[src/rtl/dds_core.sv]
// ---------------------------------------------------------------------------
// dds_core -- direct digital synthesis engine.
//
// This block runs a phase accumulator that advances by the tuning word on
// every clock. The phase is folded onto a quarter-wave sine ROM, and the
// ROM output is unfolded into an unsigned DAC sample centred on mid-scale.
// The tuning word is loaded from the command decoder only when the commit
// strobe is high, so a retune never resets the phase.
//
// Ports
//   clk        system clock, rising edge
//   rst        asynchronous active-high reset
//   en         run enable (level)
//   m          staged tuning word, loaded when set=1
//   set        commit strobe for m
//   dac        unsigned sample; mid-scale when no valid sample is present
//   dac_valid  dac carries a synthesized sample
//   sync       one-cycle marker on the sample that starts a waveform period
//   active     registered copy of en (accumulator running)
//
// Pipeline: acc -> stage 1 (quadrant fold) -> stage 2 (ROM read)
//           -> stage 3 (unfold), so dac lags the accumulator by 3 cycles.
// ---------------------------------------------------------------------------
module dds_core #(
    parameter int ACC_W  = 32,
    parameter int LUT_AW = 8,
    parameter int OUT_W  = 8
) (
    input  logic             clk,
    input  logic             rst,
    input  logic             en,
    input  logic [ACC_W-1:0] m,
    input  logic             set,
    output logic [OUT_W-1:0] dac,
    output logic             dac_valid,
    output logic             sync,
    output logic             active
);

    localparam int               LUT_N     = 2 ** LUT_AW;
    localparam logic [OUT_W-1:0] MID_SCALE = {1'b1, {(OUT_W-1){1'b0}}};

    // Quarter-wave table entry, evaluated at elaboration time only.
    // The sine is a Taylor series taken to x^17. Over 0..pi/2 the error is
    // far below one LSB, so every entry rounds the same way as an exact sine.
    function automatic logic [OUT_W-2:0] lut_entry(input int idx);
        real x;
        real x2;
        real term;
        real sin_x;
        real amp;
        int  v;
        x     = 1.5707963267948966 * (real'(idx) + 0.5) / real'(LUT_N);
        x2    = x * x;
        term  = x;
        sin_x = x;
        for (int k = 1; k <= 8; k++) begin
            term  = -term * x2 / real'((2 * k) * (2 * k + 1));
            sin_x = sin_x + term;
        end
        amp = real'(2 ** (OUT_W - 1) - 1);
        v   = $rtoi(amp * sin_x + 0.5);
        return (OUT_W-1)'(v);
    endfunction

    // Constant quarter-wave ROM contents.
    logic [OUT_W-2:0] rom_s [LUT_N];

    for (genvar gi = 0; gi < LUT_N; gi++) begin : g_rom
        localparam logic [OUT_W-2:0] ENTRY = lut_entry(gi);
        assign rom_s[gi] = ENTRY;
    end

    logic [ACC_W-1:0]  ftw_r;
    logic [ACC_W-1:0]  acc_r;
    logic              start0_r;
    logic [ACC_W:0]    sum_s;
    logic [LUT_AW-1:0] phase_idx_s;

    logic              neg1_r;
    logic [LUT_AW-1:0] addr1_r;
    logic              valid1_r;
    logic              start1_r;

    logic              neg2_r;
    logic [OUT_W-2:0]  lut2_r;
    logic              valid2_r;
    logic              start2_r;

    // The carry-out of the phase increment marks a waveform wrap.
    assign sum_s       = {1'b0, acc_r} + {1'b0, ftw_r};
    assign phase_idx_s = acc_r[ACC_W-3 -: LUT_AW];

    // Tuning word: loaded on any commit, independent of the enable.
    always_ff @(posedge clk or posedge rst) begin
        if (rst) begin
            ftw_r <= '0;
        end else if (set) begin
            ftw_r <= m;
        end else begin
            ftw_r <= ftw_r;
        end
    end

    // Phase accumulator and its sample tag (valid = active, start flag).
    // On the first enabled edge the phase is held at zero, so the first
    // sample is always phase 0 and is always marked as a period start.
    always_ff @(posedge clk or posedge rst) begin
        if (rst) begin
            acc_r    <= '0;
            active   <= 1'b0;
            start0_r <= 1'b0;
        end else if (!en) begin
            acc_r    <= '0;
            active   <= 1'b0;
            start0_r <= 1'b0;
        end else if (!active) begin
            acc_r    <= '0;
            active   <= 1'b1;
            start0_r <= 1'b1;
        end else begin
            acc_r    <= sum_s[ACC_W-1:0];
            active   <= 1'b1;
            start0_r <= sum_s[ACC_W];
        end
    end

    // Stage 1: fold the phase into the first quadrant.
    // Quadrants 1 and 3 run the table backwards. Quadrants 2 and 3 are the
    // negative half-wave.
    always_ff @(posedge clk or posedge rst) begin
        if (rst) begin
            neg1_r   <= 1'b0;
            addr1_r  <= '0;
            valid1_r <= 1'b0;
            start1_r <= 1'b0;
        end else begin
            neg1_r   <= acc_r[ACC_W-1];
            addr1_r  <= acc_r[ACC_W-2] ? ~phase_idx_s : phase_idx_s;
            valid1_r <= active;
            start1_r <= start0_r;
        end
    end

    // Stage 2: registered ROM read.
    always_ff @(posedge clk or posedge rst) begin
        if (rst) begin
            neg2_r   <= 1'b0;
            lut2_r   <= '0;
            valid2_r <= 1'b0;
            start2_r <= 1'b0;
        end else begin
            neg2_r   <= neg1_r;
            lut2_r   <= rom_s[addr1_r];
            valid2_r <= valid1_r;
            start2_r <= start1_r;
        end
    end

    // Stage 3: unfold around mid-scale.
    // The positive half gives MID + lut, which is {1, lut}. The negative half
    // gives MID - 1 - lut, which is {0, ~lut}. Neither form can overflow.
    always_ff @(posedge clk or posedge rst) begin
        if (rst) begin
            dac       <= MID_SCALE;
            dac_valid <= 1'b0;
            sync      <= 1'b0;
        end else if (valid2_r) begin
            dac       <= neg2_r ? {1'b0, ~lut2_r} : {1'b1, lut2_r};
            dac_valid <= 1'b1;
            sync      <= start2_r;
        end else begin
            dac       <= MID_SCALE;
            dac_valid <= 1'b0;
            sync      <= 1'b0;
        end
    end

endmodule

[config.mk]
export PLATFORM = asap7
export DESIGN_NAME = dds_core
export DESIGN_NICKNAME = d
export VERILOG_FILES = /design/src/rtl/dds_core.sv
export SDC_FILE = /design/constraint.sdc
export NUM_CORES = 1
export LEC_CHECK = 0
export ABC_CLOCK_PERIOD_IN_PS = 692
export BUFFER_PORTS_ARGS = -buffer_cell BUFx4_ASAP7_75t_R
export CAP_MARGIN = 5
export CORE_MARGIN = 0.5
export CORE_UTILIZATION = 50
export CORNER = WC
export DETAILED_ROUTE_END_ITERATION = 8
export GPL_TIMING_DRIVEN = 1
export PLACE_DENSITY = 0.72
export SLEW_MARGIN = 0
export SYNTH_ARGS = -nofsm -noshare
export SYNTH_HDL_FRONTEND = slang
export SYNTH_SLANG_ARGS = --single-unit
[constraint.sdc]
# times in ps, capacitances in fF
create_clock -name clk -period 692 [get_ports clk]
set_input_delay 103.8 -clock clk [delete_from_list [all_inputs] [get_ports clk]]
set_output_delay 103.8 -clock clk [all_outputs]
set_load 5 [all_outputs]
# Word-level counts from Yosys, hierarchy flattened
# Memories as Yosys holds them, arrays and structs flattened. A register that Yosys moved wholly into a read port is not among the register bits.
# Cells that the tools add are included.
# W data, S select, Z words.
word_totals:
  ff_bits: 90
  latchBits: 0
  mem_bits_rw: 0
  rom_bits: 1792
  inputBits: 36
  out_inout_bits: 11
  word_cells: 29
  memories: 1
classes:
  n_addsub: 1
  mul: 0
  div: 0
  magnitude_cmp: 0
  eq_ne: 0
  shifts: 0
  mux: 10
  bitwise: 3
  reduce_logical: 0
memory_table:
  columns: ["memory", "words", "word_bits", "read_ports", "rd_ports_with_merged_regs", "write_ports", "line", "rtl"]
  rows:
  - ["(name not given)", 256, 7, 1, 1, 0, "154", "lut2_r <= rom_s[addr1_r];"]
op_table:
  columns: ["cell", "n"]
  rows:
  - ["$mux W32", 2]
  - ["$add A32 B32 Y33", 1]
  - ["$mux W8", 3]
  - ["$not A8 Y9", 1]
  - ["$not A8 Y8", 1]
  - ["$not A7 Y7", 1]
  - ["$mux W1", 5]

# Longest topological paths before layout
# Gate-level depths: netlist of run 1.
logic_depth:
  ltp_word: 3
  mapped_depth: 9
  mapped_depth_nobuf: 7

# Worst setup path after synthesis of run 1
# No wires, ideal clock.
synth_timing:
  path_type: "flip-flop to flip-flop"
  from: "reg acc_r[1]"
  to: "reg acc_r[23]"
  t_arrival_ps: 475.7
  required_ps: 658.1
  path_slack_ps: 182.4
  stages_incl_launch_ff: 8
  path_buffers: 0
  path_cell_list: "DFFASRHQNx1 -> OA211x2 -> OR3x1 -> OA211x2 -> OA211x2 -> OA21x2 -> XNOR2x2 -> AND2x2"
synth_between:
  elab_chain_cells: 3
synth_lines:
  columns: ["element", "line", "rtl"]
  rows:
  - ["from (decl)", "75", "logic [ACC_W-1:0] acc_r;"]
  - ["from (signal assigned)", "122", "acc_r <= sum_s[ACC_W-1:0];"]
  - ["$add A32 B32 Y33", "91", "assign sum_s = {1'b0, acc_r} + {1'b0, ftw_r};"]
  - ["$mux W32", "117", "end else if (!active) begin"]
  - ["$mux W32", "113", "end else if (!en) begin"]
# Every way passes these cells.
# A chain may end at the register's enable or synchronous reset.

# Final worst setup path of run 1
layout_timing:
  from: "reg ftw_r[1]"
  to: "reg acc_r[23]"
layout_between:
  elab_chain_cells: 3
layout_lines:
  columns: ["element", "line", "rtl"]
  rows:
  - ["from (decl)", "74", "logic [ACC_W-1:0] ftw_r;"]
  - ["from (signal assigned)", "99", "ftw_r <= m;"]
  - ["from (signal assigned)", "101", "ftw_r <= ftw_r;"]
  - ["$add A32 B32 Y33", "91", null]
  - ["$mux W32", "117", null]
  - ["$mux W32", "113", null]
# Every way passes these cells.

==> impl_results.html, run 1 <==
<table>
<tr><th>Metric</th><th>Value</th></tr>
<tr><th colspan="2">Run status</th></tr>
<tr><td>Run status</td><td>completed</td></tr>
<tr><th colspan="2">Place</th></tr>
<tr><td>Placed wire-length estimate</td><td>1450 um</td></tr>
<tr><td>Number of buffer cells added on primary ports</td><td>46</td></tr>
<tr><td>Placed cells</td><td>1008</td></tr>
<tr><td>Placed instance area</td><td>119 um2</td></tr>
<tr><td>Routability cong.</td><td>0.584</td></tr>
<tr><th colspan="2">Synthesis</th></tr>
<tr><td>Proportion of register bits with asynchronous set or reset after synthesis</td><td>100%</td></tr>
<tr><td>Seq/Total Area, Yosys</td><td>33.7%</td></tr>
<tr><td>Ranking of synthesized cells by area</td><td>DFFASRHQNx1, XOR2x2, NAND2x1</td></tr>
<tr><td>Synth warnings</td><td>1</td></tr>
<tr><td>Top cell type's share of synthesized area</td><td>33.7%</td></tr>
<tr><td>Cell count after synthesis</td><td>790</td></tr>
<tr><td>Syn avg cell area</td><td>0.138 um2</td></tr>
<tr><td>Cell variety after synth</td><td>38</td></tr>
<tr><td>Most frequently used flop master after synthesis</td><td>DFFASRHQNx1</td></tr>
<tr><td>Total of flip-flops plus latches after synthesis</td><td>97</td></tr>
<tr><td>Top cell type by total area after synthesis</td><td>DFFASRHQNx1</td></tr>
<tr><td>Cell area after synthesis</td><td>109 um2</td></tr>
<tr><th colspan="2">Clock network</th></tr>
<tr><td>Post-cts repair resize count</td><td>0</td></tr>
<tr><td>CTS hold repair buffers</td><td>0</td></tr>
<tr><td>Total CTS buffers</td><td>9</td></tr>
<tr><td>Clock tree from TritonCTS</td><td>done</td></tr>
<tr><td>Max Root-Sink Buffers</td><td>2</td></tr>
<tr><td>CTS H-tree depth</td><td>3</td></tr>
<tr><td>Clock sink count</td><td>97</td></tr>
<tr><td>Buffer count from post-CTS setup fixing</td><td>0</td></tr>
<tr><td>CTS clock-pin slew for the worst setup and hold paths</td><td>43 ps</td></tr>
<tr><td>Worst-skew pair later-pin latency</td><td>98 ps</td></tr>
<tr><td>Cell at the root of the clock tree</td><td>BUFx4</td></tr>
<tr><th colspan="2">Global route</th></tr>
<tr><td>Wire length of the first global-routing pass</td><td>3210 um</td></tr>
<tr><td>Total GRT Usage</td><td>9.79%</td></tr>
<tr><td>Pin count of the biggest net entering global routing</td><td>62</td></tr>
<tr><td>Total grt overflow</td><td>0</td></tr>
<tr><td>Via count of the first global-routing pass</td><td>6710</td></tr>
<tr><th colspan="2">Cells and area</th></tr>
<tr><td>Share of final-layout standard cells stronger than drive strength 1</td><td>41.9%</td></tr>
<tr><td>Number of nets in the layout</td><td>947</td></tr>
<tr><td>Layout filler cell count</td><td>1146</td></tr>
<tr><td>Post-route non-filler standard cell count</td><td>1023</td></tr>
<tr><td>Area overhead of the layout relative to synthesis</td><td>10.4%</td></tr>
<tr><td>Final antenna diode count</td><td>0</td></tr>
<tr><td>Non-Filler Cell Area, Final</td><td>121 um2</td></tr>
<tr><th colspan="2">Timing</th></tr>
<tr><td>Endpoints failing setup</td><td>0</td></tr>
<tr><td>Total negative slack</td><td>0 ps</td></tr>
<tr><td>Count of final max-slew check failures</td><td>0</td></tr>
<tr><td>Setup repair after global routing missed its margin</td><td>no</td></tr>
<tr><td>Post-route clock skew</td><td>8.06 ps</td></tr>
<tr><td>Least-Margin Pin Slew</td><td>226 ps</td></tr>
<tr><td>Max frequency</td><td>1770 MHz</td></tr>
<tr><td>Relative slew slack</td><td>29.4%</td></tr>
<tr><td>Period Utilization, post-route</td><td>81.8%</td></tr>
<tr><td>Final Critical Period</td><td>566 ps</td></tr>
<tr><td>Number of hold violations in the final report</td><td>0</td></tr>
<tr><th colspan="2">Power</th></tr>
<tr><td>Power Density</td><td>5070 mW/mm2</td></tr>
<tr><td>Static leakage</td><td>1180 nW</td></tr>
<tr><td>Final total power</td><td>0.612 mW</td></tr>
<tr><td>Peak ir drop on the vdd network</td><td>1870 uV</td></tr>
<tr><th colspan="2">Setup path</th></tr>
<tr><td>Crit path buf inv count</td><td>0</td></tr>
<tr><td>Top Family by Delay on Critical Path</td><td>compound AO/OA/AOI/OAI gates</td></tr>
<tr><td>Largest stage delay on the critical path</td><td>141 ps</td></tr>
<tr><td>Most numerous cell on the critical path</td><td>OA211x2</td></tr>
<tr><td>Worst-path cell chain</td><td>OA211x2 &gt; OR3x1 &gt; OA211x2 &gt; OA211x2 &gt; OA21x2 &gt; XNOR2x2 &gt; AND2x2</td></tr>
<tr><td>Cell with the biggest individual delay on the critical path</td><td>DFFASRHQNx1</td></tr>
<tr><td>Critical setup path kind</td><td>flop to flop</td></tr>
<tr><td>Crit path launch type</td><td>flop</td></tr>
<tr><td>Arrival time reported for the critical path endpoint</td><td>635 ps</td></tr>
<tr><td>Category of the worst setup path capture point</td><td>flop</td></tr>
<tr><td>Required arrival time at the worst endpoint</td><td>761 ps</td></tr>
<tr><td>CP Max Fanout</td><td>8</td></tr>
<tr><th colspan="2">Run</th></tr>
<tr><td>Count of maximum capacitance violations</td><td>0</td></tr>
<tr><th colspan="2">Drt</th></tr>
<tr><td>Via density per instance</td><td>7.17</td></tr>
<tr><td>Number of vias in the routed layout</td><td>7336</td></tr>
<tr><td>Detailed router's first-iteration violation count</td><td>215</td></tr>
<tr><td>Post-DRT Antenna Nets</td><td>0</td></tr>
<tr><td>Remaining routing DRC violations</td><td>0</td></tr>
<tr><td>Routed wire length</td><td>1940 um</td></tr>
<tr><td>Routed length per instance</td><td>1.90 um</td></tr>
<tr><td>First-pass iteration count of the detailed router</td><td>4</td></tr>
<tr><th colspan="2">Floorplan</th></tr>
<tr><td>Starting utilization of the core area</td><td>51.0%</td></tr>
<tr><td>Overall die area</td><td>249 um2</td></tr>
<tr><td>Area of the placeable core</td><td>214 um2</td></tr>
<tr><td>I/O pin total</td><td>47</td></tr>
<tr><td>Overall die width</td><td>15.8 um</td></tr>
<tr><td>Chip height</td><td>15.8 um</td></tr>
<tr><td>Std cell rows</td><td>54</td></tr>
<tr><th colspan="2">Worst hold path</th></tr>
<tr><td>Class of the worst hold path</td><td>input pin to flop</td></tr>
</table>
[routing by layer]
layer,share of wire (%),GRT usage [%],up-vias,wire [um]
M3,51,20.0,342,980
M1,-,-,2884,-
M6,0,0,0,0
M7,0,0,-,0
M5,1.7,1.95,0,33
M4,7.1,1.43,39,138
M2,41,24.4,4071,787
[worst reg2reg max path, stage by stage, from the launching register on]
cell         delay [ps]
DFFASRHQNx1         141
OA211x2              84
OR3x1                62
OA211x2              63
OA211x2              65
OA21x2               50
XNOR2x2              45
AND2x2               28
[kinds of logic after synthesis]
| logic type | Yosys count | share of synthesized area, % |
|---|---|---|
| other | 1 | 0.0401 |
| adder cells (fa/ha/maj) | 26 | 3.13 |
| buffers and inverters | 75 | 4.26 |
| AO/OA/AOI/OAI | 220 | 22.6 |
| XOR/XNOR | 89 | 13.1 |
| flip-flops | 97 | 33.7 |
| AND/OR/NAND/NOR | 282 | 23.2 |
[Yosys cell counts (3+ instances only)]
cell          n
AND3x1       22
XOR2x2       47
OA22x2        6
OA211x2      25
OR3x1        28
NOR2x1       24
DFFASRHQNx1  97
AO21x1       57
XNOR2x2      39
OAI21x1      20
AND4x1       10
INVx1        33
AO32x1        4
XNOR2x1       3
AND2x2       58
OA21x2       65
BUFx3         5
MAJx2        26
OAI22x1       3
AOI21x1       9
OR4x1        13
BUFx2        36
NAND2x1      83
AO221x1      15
AOI211x1      3
OR2x2        38
AO22x1        5
[where the power goes]
part / internal, mW / switching [mW]
registers: 0.138 / 0.0361
clock network: 0.0265 / 0.0433
logic: 0.199 / 0.168
total: 0.363 / 0.247
[flip-flops by register name, indices dropped and copies added (netlist names), 7 cells and up]
name and count:
addr1_r 8, lut2_r 7, ftw_r 32, dac 8
acc_r 32
[path summary, 6_finish.rpt]
path                                 startpoint               endpoint  slack [ps]  depth (start not counted)
max reg2reg                ftw_r[1]$_DFFE_PP0P_    acc_r[23]$_DFF_PP0_         126                          7
min reg2reg                  valid1_r$_DFF_PP0_     valid2_r$_DFF_PP0_          67                          1
max in group asynchronous                   rst  ftw_r[21]$_DFFE_PP0P_         440                          3
min in group asynchronous                   rst     acc_r[2]$_DFF_PP0_          54                          2
min                                          en       active$_DFF_PP0_          26                          1
max                        ftw_r[1]$_DFFE_PP0P_    acc_r[23]$_DFF_PP0_         126                          7
[cell usage in the layout (no fill, tap or decap), types with 6 or more instances in the layout]
cell type    count
AND3x1          22
XOR2x2          47
INVx1           31
BUFx2            6
AO221x1         15
AO21x1          57
OA211x2         25
AOI21x1          9
DFFASRHQNx1     97
XNOR2x2         39
AND2x2          58
OR4x1           13
OA22x2           6
BUFx4           55
OR3x1           28
TIEHIx1         97
OAI21x1         20
OR2x2           38
NOR2x1          24
AND4x1          10
NAND2x1         83
OA21x2          65
MAJx2           26
[stage by stage]
step	hold WS [ps]	util, %	setup slack (ps)
after floorplan	67.2	-	182
after global routing	18.1	56.3	113
after global placement	67.3	55.6	144
after CTS	22.5	56.3	130
final	26.2	56.3	126
after detailed placement	67.7	55.6	138
[layout make-up]
| class | count | area [um2] | share of cell area, % |
|---|---|---|---|
| Inverter | 33 | 1.52 | 1.26 |
| Clock inverter | 4 | 0.335 | 0.278 |
| Timing Repair Buffer | 56 | 5.64 | 4.68 |
| Multi-Input combinational cell | 617 | 67.7 | 56.1 |
| Tap cell | 108 | 3.15 | 2.61 |
| Tie cell | 97 | 4.24 | 3.52 |
| Sequential cell | 97 | 36.8 | 30.5 |
| Clock buffer | 11 | 1.20 | 0.992 |
No activity file was read; power rests on OpenSTA's default activity.
==> inputs of run 2 (changes only) <==
ABC_CLOCK_PERIOD_IN_PS = 470   (was 692)
clock period = 470 ps   (was 692 ps; I/O delays follow)
==> run 2 against run 1 <==
The flow now finishes with violations (negative setup slack). Core utilization increased by 6.2 points. Sequential cell count unchanged. Combinational power increased by 71%. Register-to-register slack got worse by 170 ps. Routed wire length increased by 8.5%. Sequential share of layout area decreased by 3.0 points. Critical path depth unchanged. First-iteration DRC count increased by 22%. Via count increased by 11%. Clock skew increased by 2.2 ps. Final area increased by 11%. Largest cell class unchanged.
==> impl_results.html, run 2 (synthesized netlist as in run 1, its figures left out) <==
<table>
<tr><th>Metric</th><th>Value</th></tr>
<tr><th colspan="2">Cells and area</th></tr>
<tr><td>Post-route non-filler standard cell count</td><td>1181</td></tr>
<tr><td>Most frequent standard cell in the layout excluding fill and tap cells</td><td>BUFx2</td></tr>
<tr><td>Share of final-layout standard cells stronger than drive strength 1</td><td>50.5%</td></tr>
<tr><td>Non-Filler Cell Area, Final</td><td>134 um2</td></tr>
<tr><td>Area overhead of the layout relative to synthesis</td><td>22.6%</td></tr>
<tr><td>Number of nets in the layout</td><td>1104</td></tr>
<tr><td>Final antenna diode count</td><td>0</td></tr>
<tr><td>Commonest cells after routing, fill and taps aside</td><td>BUFx2, DFFASRHQNx1, TIEHIx1</td></tr>
<tr><td>Top Registers</td><td>acc_r x32, ftw_r x32</td></tr>
<tr><th colspan="2">Timing</th></tr>
<tr><td>Number of hold violations in the final report</td><td>0</td></tr>
<tr><td>Count of final max-slew check failures</td><td>0</td></tr>
<tr><td>Relative slew slack</td><td>48.8%</td></tr>
<tr><td>Final Critical Period</td><td>517 ps</td></tr>
<tr><td>Setup repair after global routing missed its margin</td><td>yes</td></tr>
<tr><td>Final WS setup</td><td>-47.3 ps</td></tr>
<tr><td>Post-route clock skew</td><td>10.2 ps</td></tr>
<tr><td>Endpoints failing setup</td><td>22</td></tr>
<tr><td>Max frequency</td><td>1930 MHz</td></tr>
<tr><td>Period Utilization, post-route</td><td>110%</td></tr>
<tr><td>Total negative slack</td><td>-653 ps</td></tr>
<tr><td>Least-Margin Pin Slew</td><td>164 ps</td></tr>
<tr><th colspan="2">Clock network</th></tr>
<tr><td>Clock sink count</td><td>97</td></tr>
<tr><td>Worst-skew pair later-pin latency</td><td>101 ps</td></tr>
<tr><td>Clock tree from TritonCTS</td><td>done</td></tr>
<tr><td>CTS clock-pin slew for the worst setup and hold paths</td><td>52 ps</td></tr>
<tr><td>Max Root-Sink Buffers</td><td>2</td></tr>
<tr><td>Cell at the root of the clock tree</td><td>BUFx4</td></tr>
<tr><td>Total CTS buffers</td><td>9</td></tr>
<tr><td>CTS H-tree depth</td><td>3</td></tr>
<tr><th colspan="2">Floorplan</th></tr>
<tr><td>Chip height</td><td>15.8 um</td></tr>
<tr><td>I/O pin total</td><td>47</td></tr>
<tr><td>Starting utilization of the core area</td><td>51.0%</td></tr>
<tr><td>Overall die area</td><td>249 um2</td></tr>
<tr><td>Area of the placeable core</td><td>214 um2</td></tr>
<tr><td>Std cell rows</td><td>54</td></tr>
<tr><td>Overall die width</td><td>15.8 um</td></tr>
<tr><th colspan="2">Drt</th></tr>
<tr><td>Total routed wire length on the M2 layer</td><td>826 um</td></tr>
<tr><td>Post-DRT Antenna Nets</td><td>0</td></tr>
<tr><td>First-pass iteration count of the detailed router</td><td>4</td></tr>
<tr><td>Detailed router's first-iteration violation count</td><td>262</td></tr>
<tr><td>Via density per instance</td><td>6.88</td></tr>
<tr><td>Remaining routing DRC violations</td><td>0</td></tr>
<tr><td>Wire length on M3</td><td>1080 um</td></tr>
<tr><td>Number of vias in the routed layout</td><td>8128</td></tr>
<tr><td>Routed wire length</td><td>2100 um</td></tr>
<tr><td>Routed length per instance</td><td>1.78 um</td></tr>
<tr><td>Detail Route M4 WL</td><td>163 um</td></tr>
<tr><th colspan="2">Setup path</th></tr>
<tr><td>Arrival time reported for the critical path endpoint</td><td>591 ps</td></tr>
<tr><td>Critical setup path kind</td><td>flop to flop</td></tr>
<tr><td>Largest stage delay on the critical path</td><td>114 ps</td></tr>
<tr><td>Cell with the biggest individual delay on the critical path</td><td>DFFASRHQNx1</td></tr>
<tr><td>Required arrival time at the worst endpoint</td><td>544 ps</td></tr>
<tr><td>Category of the worst setup path capture point</td><td>flop</td></tr>
<tr><td>Top Family by Delay on Critical Path</td><td>compound AO/OA/AOI/OAI gates</td></tr>
<tr><td>Worst-path cell chain</td><td>XNOR2x2 &gt; OR4x1 &gt; OA211x2 &gt; OA211x2 &gt; OA21x2 &gt; XNOR2x2 &gt; AND2x2</td></tr>
<tr><td>CP Max Fanout</td><td>4</td></tr>
<tr><td>Crit path buf inv count</td><td>0</td></tr>
<tr><td>Crit path launch type</td><td>flop</td></tr>
<tr><th colspan="2">Run status</th></tr>
<tr><td>Run status</td><td>complete, but fails checks</td></tr>
<tr><td>Violated checks</td><td>negative setup slack</td></tr>
<tr><th colspan="2">Power</th></tr>
<tr><td>Peak ir drop on the vdd network</td><td>3050 uV</td></tr>
<tr><td>Final total power</td><td>0.976 mW</td></tr>
<tr><td>Static leakage</td><td>1400 nW</td></tr>
<tr><td>Power Density</td><td>7290 mW/mm2</td></tr>
<tr><th colspan="2">Place</th></tr>
<tr><td>Post-Place Setup Slack</td><td>-44.1 ps</td></tr>
<tr><td>Placed wire-length estimate</td><td>1600 um</td></tr>
<tr><td>Number of buffer cells added on primary ports</td><td>46</td></tr>
<tr><td>Placed cells</td><td>1136</td></tr>
<tr><td>Placed instance area</td><td>129 um2</td></tr>
<tr><td>Routability cong.</td><td>0.589</td></tr>
<tr><th colspan="2">Run</th></tr>
<tr><td>Count of maximum capacitance violations</td><td>0</td></tr>
<tr><th colspan="2">Global route</th></tr>
<tr><td>Wire length of the first global-routing pass</td><td>3410 um</td></tr>
<tr><td>Pin count of the biggest net entering global routing</td><td>45</td></tr>
<tr><td>Total grt overflow</td><td>0</td></tr>
<tr><td>Via count of the first global-routing pass</td><td>7364</td></tr>
<tr><td>Total GRT Usage</td><td>10.5%</td></tr>
<tr><th colspan="2">Worst hold path</th></tr>
<tr><td>Class of the worst hold path</td><td>input pin to flop</td></tr>
</table>
-- run 2: repair_timing --
action | CTS | global route
endpoints found under the setup margin | 22 | 23
pin swaps | 23 | 19
gates cloned | 0 | 0
hold endpoints to repair | 1 | 8
hold buffers | 1 | 8
setup buffers | 16 | 4
gates resized for setup | 10 | 6
-- run 2: power by group --
group          switching (mW)  internal [mW]  total, mW
logic                   0.286          0.341      0.628
registers              0.0297          0.203      0.233
clock network          0.0744         0.0410      0.115
total                   0.390          0.585      0.976
-- run 2: stage by stage --
stage,hold slack (ps),util (%)
after floorplan,51.6,-
after global placement,67.3,60.2
after detailed placement,67.7,60.2
after CTS,3.63,62.0
after global routing,0.0967,62.5
final,6.89,62.5
-- run 2: routing by layer --
metal | share of wire (%) | track usage (%) | vias to the layer above
M5 | 1.4 | 1.83 | 0
M3 | 51 | 21.9 | 385
M6 | 0 | 0 | 0
M7 | 0 | 0 | -
M2 | 39 | 25.6 | 4505
M4 | 7.7 | 1.53 | 40
M1 | - | - | 3198
-- run 2: path summary, 6_finish.rpt --
kind	startpoint	end	slack [ps]	depth (start not counted)
hold reg to reg	neg1_r$_DFF_PP0_	neg2_r$_DFF_PP0_	63	1
max in group asynchronous	rst	ftw_r[16]$_DFFE_PP0P_	298	3
min in group asynchronous	rst	ftw_r[1]$_DFFE_PP0P_	11	2
setup reg to reg	ftw_r[6]$_DFFE_PP0P_	acc_r[23]$_DFF_PP0_	-47	7
hold / removal	m[26]	ftw_r[26]$_DFFE_PP0P_	7	2
setup / recovery	ftw_r[6]$_DFFE_PP0P_	acc_r[23]$_DFF_PP0_	-47	7
-- run 2: area by class of cell --
type                            count  area, um2
Fill cell                        1176       80.4
Multi-Input combinational cell    617       67.7
Sequential cell                    97       36.8
Timing Repair Buffer              213       18.2
Tie cell                           97       4.24
Tap cell                          108       3.15
Inverter                           33       1.52
Clock inverter                      6       1.14
Clock buffer                       10       1.09
